<file path="config.mk">
export PLATFORM = ihp-sg13g2
export DESIGN_NAME = rr_arb_4
export DESIGN_NICKNAME = d
export VERILOG_FILES = /design/src/rtl/rr_arb_pkg.sv /design/src/rtl/dec_2to4.sv /design/src/rtl/rr_arb_4.sv
export SDC_FILE = /design/constraint.sdc
export NUM_CORES = 1
export LEC_CHECK = 0
export ABC_AREA = 1
export BUFFER_PORTS_ARGS = -buffer_cell sg13g2_buf_2
export CAP_MARGIN = 20
export CORE_AREA = 20 20 83 86
export CTS_CLUSTER_DIAMETER = 120
export DETAILED_ROUTE_END_ITERATION = 10
export DIE_AREA = 0 0 103 106
export PLACE_DENSITY_LB_ADDON = 0.25
export SLEW_MARGIN = 20
export SYNTH_ARGS = -nofsm -noshare
export SYNTH_HDL_FRONTEND = slang
export SYNTH_SLANG_ARGS = --single-unit
</file>
<file path="constraint.sdc">
create_clock -name clk -period 2.8 [get_ports clk]
set_input_delay 0.28 -clock clk [delete_from_list [all_inputs] [get_ports clk]]
set_output_delay 0.28 -clock clk [all_outputs]
set_load 0.05 [all_outputs]
</file>
<file path="src/rtl/rr_arb_pkg.sv">
// Shared types and helpers for the four-requester round-robin arbiter.
// Provides the state encoding and the rotating-priority winner search.
package rr_arb_pkg;

    localparam int NUM_REQ = 4;
    localparam int IDX_W   = 2;

    typedef enum logic {
        IDLE  = 1'b0,
        GRANT = 1'b1
    } rr_state_t;

    typedef struct packed {
        logic             found;
        logic [IDX_W-1:0] idx;
    } rr_win_t;

    // Scan from the highest offset down so the lowest offset from start wins.
    function automatic rr_win_t next_winner(input logic [NUM_REQ-1:0] req,
                                            input logic [IDX_W-1:0]   start,
                                            input logic [NUM_REQ-1:0] excl);
        rr_win_t          w;
        logic [IDX_W-1:0] cand;
        w = '0;
        for (int i = NUM_REQ - 1; i >= 0; i--) begin
            cand = start + IDX_W'(i);
            if (req[cand] && !excl[cand]) begin
                w.found = 1'b1;
                w.idx   = cand;
            end
        end
        return w;
    endfunction

endpackage

</file>
<file path="src/rtl/dec_2to4.sv">
// Plain 2-to-4 one-hot decoder.
// Output bit s is set, all others clear.
module dec_2to4 (
    input  logic [1:0] s,
    output logic [3:0] y
);

    assign y = 4'b0001 << s;

endmodule

</file>
<file path="src/rtl/rr_arb_4.sv">
// Four-requester round-robin arbiter with one-hot grant and no-bubble handoff.
// Define RR_ARB_TIMEOUT_EN to build the hold counter and forced handoff after HOLD_MAX cycles.
module rr_arb_4
    import rr_arb_pkg::*;
#(
    parameter int HOLD_MAX = 8
) (
    input  logic               clk,
    input  logic               rst,
    input  logic [NUM_REQ-1:0] req,
    output logic [NUM_REQ-1:0] gnt,
    output logic [IDX_W-1:0]   gnt_idx,
    output logic               gnt_vld
);

    rr_state_t          state_q, state_d;
    logic [IDX_W-1:0]   gnt_idx_q, gnt_idx_d;
    logic [IDX_W-1:0]   ptr_q, ptr_d;
    logic [NUM_REQ-1:0] own_mask;
    logic [NUM_REQ-1:0] dec_y;
    logic               release_k;
    logic               handoff;
    rr_win_t            win;

`ifdef RR_ARB_TIMEOUT_EN
    localparam int CNT_W = $clog2(HOLD_MAX + 1);
    logic [CNT_W-1:0] cnt_q, cnt_d;
`else
    logic [31:0] unused_hold_max;
    assign unused_hold_max = 32'(HOLD_MAX);
`endif

    always_comb begin
        state_d   = state_q;
        gnt_idx_d = gnt_idx_q;
        ptr_d     = ptr_q;
`ifdef RR_ARB_TIMEOUT_EN
        cnt_d     = cnt_q;
`endif
        own_mask  = NUM_REQ'(1) << gnt_idx_q;
        release_k = !req[gnt_idx_q];
        handoff   = release_k;

        // While granted, the owner is excluded so it can never re-win on its own handoff.
        if (state_q == IDLE) begin
            win = next_winner(req, ptr_q, '0);
        end else begin
            win = next_winner(req, gnt_idx_q + IDX_W'(1), own_mask);
        end

`ifdef RR_ARB_TIMEOUT_EN
        if (state_q == GRANT && !release_k && win.found &&
            cnt_q >= CNT_W'(HOLD_MAX - 1)) begin
            handoff = 1'b1;
        end
`endif

        case (state_q)
            IDLE: begin
                if (win.found) begin
                    gnt_idx_d = win.idx;
                    state_d   = GRANT;
`ifdef RR_ARB_TIMEOUT_EN
                    cnt_d     = '0;
`endif
                end
            end
            GRANT: begin
                if (handoff) begin
                    ptr_d = gnt_idx_q + IDX_W'(1);
                    if (win.found) begin
                        gnt_idx_d = win.idx;
`ifdef RR_ARB_TIMEOUT_EN
                        cnt_d     = '0;
`endif
                    end else begin
                        state_d = IDLE;
                    end
                end else begin
`ifdef RR_ARB_TIMEOUT_EN
                    if (cnt_q != CNT_W'(HOLD_MAX)) begin
                        cnt_d = cnt_q + CNT_W'(1);
                    end
`endif
                end
            end
            default: state_d = IDLE;
        endcase
    end

    always_ff @(posedge clk) begin
        if (rst) begin
            state_q   <= IDLE;
            gnt_idx_q <= '0;
            ptr_q     <= '0;
`ifdef RR_ARB_TIMEOUT_EN
            cnt_q     <= '0;
`endif
        end else begin
            state_q   <= state_d;
            gnt_idx_q <= gnt_idx_d;
            ptr_q     <= ptr_d;
`ifdef RR_ARB_TIMEOUT_EN
            cnt_q     <= cnt_d;
`endif
        end
    end

    dec_2to4 u_dec (
        .s (gnt_idx_q),
        .y (dec_y)
    );

    assign gnt_vld = (state_q == GRANT);
    assign gnt_idx = gnt_idx_q;
    assign gnt     = dec_y & {NUM_REQ{gnt_vld}};

endmodule

</file>
Word level (Yosys, flattened, before mapping):

Index checks and enable logic that the tools add are counted.

* register bits after elaboration: 5
* bits of input ports: 6
* output and inout port bits: 7
* logic and storage cells: 90

* $add $sub $neg: 7
* magnitude comparators: 9
* equality and inequality tests: 1
* shifts and indexed selects: 1
* mux-type cells: 49
* bitwise operators: 3
* reduce and logical (&&, ||, !) cells: 17

Operators with widths (count)
* $bmux W1 S2: 17
* $lt A2 B3 Y1 const B: 9
* $mux W3: 9
* $mux W1: 19
* $add A2 B2 Y2 const B: 4
* $logic_and A1 B1 Y1: 8
* $logic_not A1 Y1: 8
* $add A2 B1 Y2 const B: 3
* $and A4 B4 Y4: 1
* $mux W2: 2
* $pmux W2 S2: 1
* $shl A1 B2 Y4 const A: 1
* $ne A2 B2 Y1 const B: 1
* $not A1 Y1: 2
* $pmux W1 S2: 1
* $reduce_and A2 Y1: 1

Longest topological paths before layout:

* depth after elaboration: 14
* mapped depth: 12
* mapped depth without buffers: 11

Hierarchy:

From an unflattened synthesis, not the netlist that was laid out.

* cells, all modules: 119
* area total of the unflattened synthesis: 1250.1 um^2

By module, submodules not included
* rr_arb_4: instances 1, cells an instance 112, area an instance 1188.4 um^2, sequential area each 244.9 um^2
* dec_2to4: instances 1, cells an instance 7, area an instance 61.7 um^2, sequential area each 0.0 um^2

Worst setup path after synthesis:

OpenSTA, ideal clock, no wires.

* kind: flip-flop to output port
* from: reg gnt_idx_q[0] (netlist: gnt_idx[0])
* to: out gnt[1]
* arrival time: 1018 ps
* required time: 2520 ps
* setup slack: 1502 ps
* cell stages (with the launch flop): 4
* path buffers: 1
* cell sequence: dfrbpq_1 buf_16 inv_8 nor3_1

* cells in the longest elaborated chain, start to end: 2

RTL lines
* start, declared: RTL line rr_arb_4.sv:17 `logic [IDX_W-1:0] gnt_idx_q, gnt_idx_d;`
* start signal, assigned: RTL line rr_arb_4.sv:101 `gnt_idx_q <= gnt_idx_d;`
* $shl A1 B2 Y4: RTL line dec_2to4.sv:8 `assign y = 4'b0001 << s;`
* $and A4 B4 Y4: RTL line rr_arb_4.sv:116 `assign gnt = dec_y & {NUM_REQ{gnt_vld}};`
* end, declared: RTL line rr_arb_4.sv:11 `output logic [NUM_REQ-1:0] gnt,`

No other way between the ends.

Worst setup path after layout:

* from: reg ptr_q[0]
* to: reg gnt_idx_q[0] (netlist: gnt_idx[0])

* cells in the longest elaborated chain, start to end: 13
* elaborated cells between the ends (all ways): 35
* classes of those cells: 3 x add/sub; 24 x mux; 8 x reduce/logical

RTL lines
* start, declared: RTL line rr_arb_4.sv:18 `logic [IDX_W-1:0] ptr_q, ptr_d;`
* start signal, assigned: RTL line rr_arb_4.sv:102 `ptr_q <= ptr_d;`
* $add A2 B2 Y2: RTL line rr_arb_pkg.sv:26 `cand = start + IDX_W'(i);`
* $bmux W1 S2: RTL line rr_arb_pkg.sv:27 `if (req[cand] && !excl[cand]) begin`
* $mux W1 (not written as such): RTL line rr_arb_pkg.sv:27
* $logic_not A1 Y1: RTL line rr_arb_pkg.sv:27
* $logic_and A1 B1 Y1: RTL line rr_arb_pkg.sv:27
* $mux W3 (3 in series): RTL line rr_arb_pkg.sv:27
* $mux W3 *: RTL line rr_arb_pkg.sv:27
* $mux W3 *: RTL line rr_arb_4.sv:45 `if (state_q == IDLE) begin`
* $mux W2 *: RTL line rr_arb_4.sv:60, rr_arb_4.sv:71
* $mux W2: RTL line rr_arb_4.sv:69 `if (handoff) begin`
* $pmux W2 S2 *: RTL line rr_arb_4.sv:58 `case (state_q)`

Mark *: on every way between the ends. The rest lies on a longest branch, timed or not. The select of a mux whose other input is x is not followed.
A chain may end at the register's enable or synchronous reset.

==> out/metrics.yaml <==
cts-root-buf: "buf_2"
hpwl_um: 1934
outcome: "complete, no violations"
period_minus_slack_ps: 1247
cts_tree: "done"
p_leak_nw: 154.3
wl_metal2_um: 1291
drt_iter0_markers: 27
ys_seq_area_share_pct: 20.55
cts_setup_buffers: 0
die_y_um: 106
worstPathRequired_ps: 2810
worstMarginPinSlew_ps: 260.0
detail_route.wl_per_cell_um: 18.14
fmax_mhz: 801.7
cts_resized: 0
core_area_um2: 3774
hold_viol_final: 0
grt_use_total_pct: 3.381
clk_pin_slew_ps: 30
critPathKind: "reg2reg"
hold_path.class: "in2reg"
utilization_pct: 34.09
grt_pass1_wl_um: 4125
p_per_area_nw_per_um2: 402.0
drcViolationCount: 0
layout_commonest_cell: "nand2_1"
ys.flop_type: "dfrbpq_1"
die_x_um: 103
drive_gt1_share_pct: 24.80
antenna_found_initial: 0
cts_buffers: 3
yosys_warnings: 1
drtPass1Iterations: 4
num_rows: 16
cp_max_fo: 8
clk_path_buf_depth: 2
r2r-end: "gnt_idx[0]$_SDFFE_PP0P_"
finClkSkew_ps: 0.4227
rr_worst_depth: 10
setup_viol: 0
post_drt_via_cell_ratio: 5.200
syn_area_um2: 1192
relSlewSlack_pct: 89.63
grt_remaining_overflow: 0
drv_fanout: 0
cts.sinks: 5
vias: 650
initial_utilization_pct: 31.59
nWellTaps: 0
min_to: "gnt_vld$_SDFF_PP0_"
cap_violations: 0
worstPathArrival_ps: 1260
cts_hold_buf: 0
nets: 132
die_area_um2: 10920
r2r_setup_slack_ps: 1550
io_buffers: 12
antennaDiodeCount: 0
wl_metal4_um: 32
min_path_cells: 2
synth_area_per_cell_um2: 11.35
wl_metal3_um: 944
io_pins: 13
htree_num_levels: 1
ir_drop_mv: 2.010
slew_viol_final: 0
ys_ff_latch: 5
fill_cells: 286
fin_setup_tns_ps: 0
cp-start-kind: "flip-flop"
grt_pass1_vias: 705
final_cell_mix: "nand2_1 (32), buf_2 (15), nor2_1 (13)"
hp-start: "rst"
rsz0062_at_grt: "no"
fin_crit_sh_pct: 44.55
wirelength_um: 2268
drtAntennaViolNets: 0
finalWeightedCongestion: 0.4879
grt_max_degree: 9
ys_types: 20
syn_inst: 105
clock_latency_ps: 140
area_delta_synth_final_pct: 7.915
reg2reg_from: "ptr_q[0]$_SDFFE_PP0P_"
end_kind: "flip-flop"
## flip-flops by register name (all words and copies together), names as in the netlist
| signal | cells |
|---|---|
| gnt_idx | 2 |
| gnt_vld | 1 |
| ptr_q | 2 |
## routing by layer
metal,GRT usage (%),vias up,share of wire (%)
Metal1,-,370,-
Metal2,9.609,274,57
Metal3,4.674,6,42
Metal4,0,0,1.4
Metal5,0,-,0
## cell type report
| class | count | area [um2] | share of cell area [%] |
|---|---|---|---|
| clock buffers | 3 | 27.22 | 2.116 |
| clock inverters | 1 | 5.443 | 0.4231 |
| inverters | 7 | 63.50 | 4.937 |
| multi-input cells | 90 | 785.6 | 61.07 |
| flip-flops and latches | 5 | 244.9 | 19.04 |
| tie cells | 5 | 36.29 | 2.821 |
| repair buffers | 14 | 123.4 | 9.591 |
## kinds of logic after synthesis
logic type	Yosys count	synth area share, %
buffers and inverters	9	12.94
other	1	0.6088
DFF	5	20.55
xor gates and xnor gates	3	3.653
and+or+nand+nor	75	53.12
AOI/OAI and AO/OA	12	9.132
## worst max-delay path by stage
| stage | start | end |
|---|---|---|
| 6_report | ptr_q[0]$_SDFFE_PP0P_ | gnt_idx[0]$_SDFFE_PP0P_ |
| 4_1_cts | ptr_q[0]$_SDFFE_PP0P_ | gnt_idx[0]$_SDFFE_PP0P_ |
| 3_3_place_gp | ptr_q[0]$_SDFFE_PP0P_ | gnt_idx[0]$_SDFFE_PP0P_ |
| 5_1_grt | ptr_q[0]$_SDFFE_PP0P_ | gnt_idx[0]$_SDFFE_PP0P_ |
| 3_5_place_dp | gnt_idx[0]$_SDFFE_PP0P_ | gnt_idx[0]$_SDFFE_PP0P_ |
| 2_1_floorplan | gnt_idx[0]$_SDFFE_PP0P_ | gnt[1] |
## stage by stage
stage	setup slack (ps)	cells	hold slack (ps)	cell area (um2)	power, W
CTS	1551	125	249.1	1286	0.0005212
global placement	1573	121	332.6	1254	0.0004791
finish	1553	125	251.9	1286	0.0005171
floorplan	1502	109	332.7	1221	0.0004499
detailed placement	1566	121	328.2	1254	0.0004802
global route	1379	125	240.6	1286	0.0005724
## critical path, cell delays in order, from the launching register on
cell and delay (ps):
dfrbpq_1 190, buf_1 240, nor2_1 110, nor3_1 170, nor2_1 70, nand2_1 50
nand2_1 50, nand2_1 40, nor2b_1 100, nor2_1 40, nor2_1 70
## synth_stat cells (2+ instances only)
cell type	n	share of area, %
dfrbpq_1	5	21
inv_1	5	2.3
inv_8	2	3.0
nor3_1	5	3.8
nand3_1	5	3.8
xnor2_1	2	2.4
o21ai_1	6	4.6
nor2_1	13	7.9
a21oi_1	6	4.6
nor2_2	6	5.5
buf_16	2	7.6
nand2_2	7	6.4
nand2_1	32	19
and2_1	2	1.5
nor2b_1	2	1.5
## power breakdown
group	internal [W]	switching, W
Combinational	0.000115	0.000212
Sequential	0.000128	0.0000230
Clock	0.0000220	0.0000172
Total	0.000265	0.000252
No activity file was read; power rests on OpenSTA's default activity.
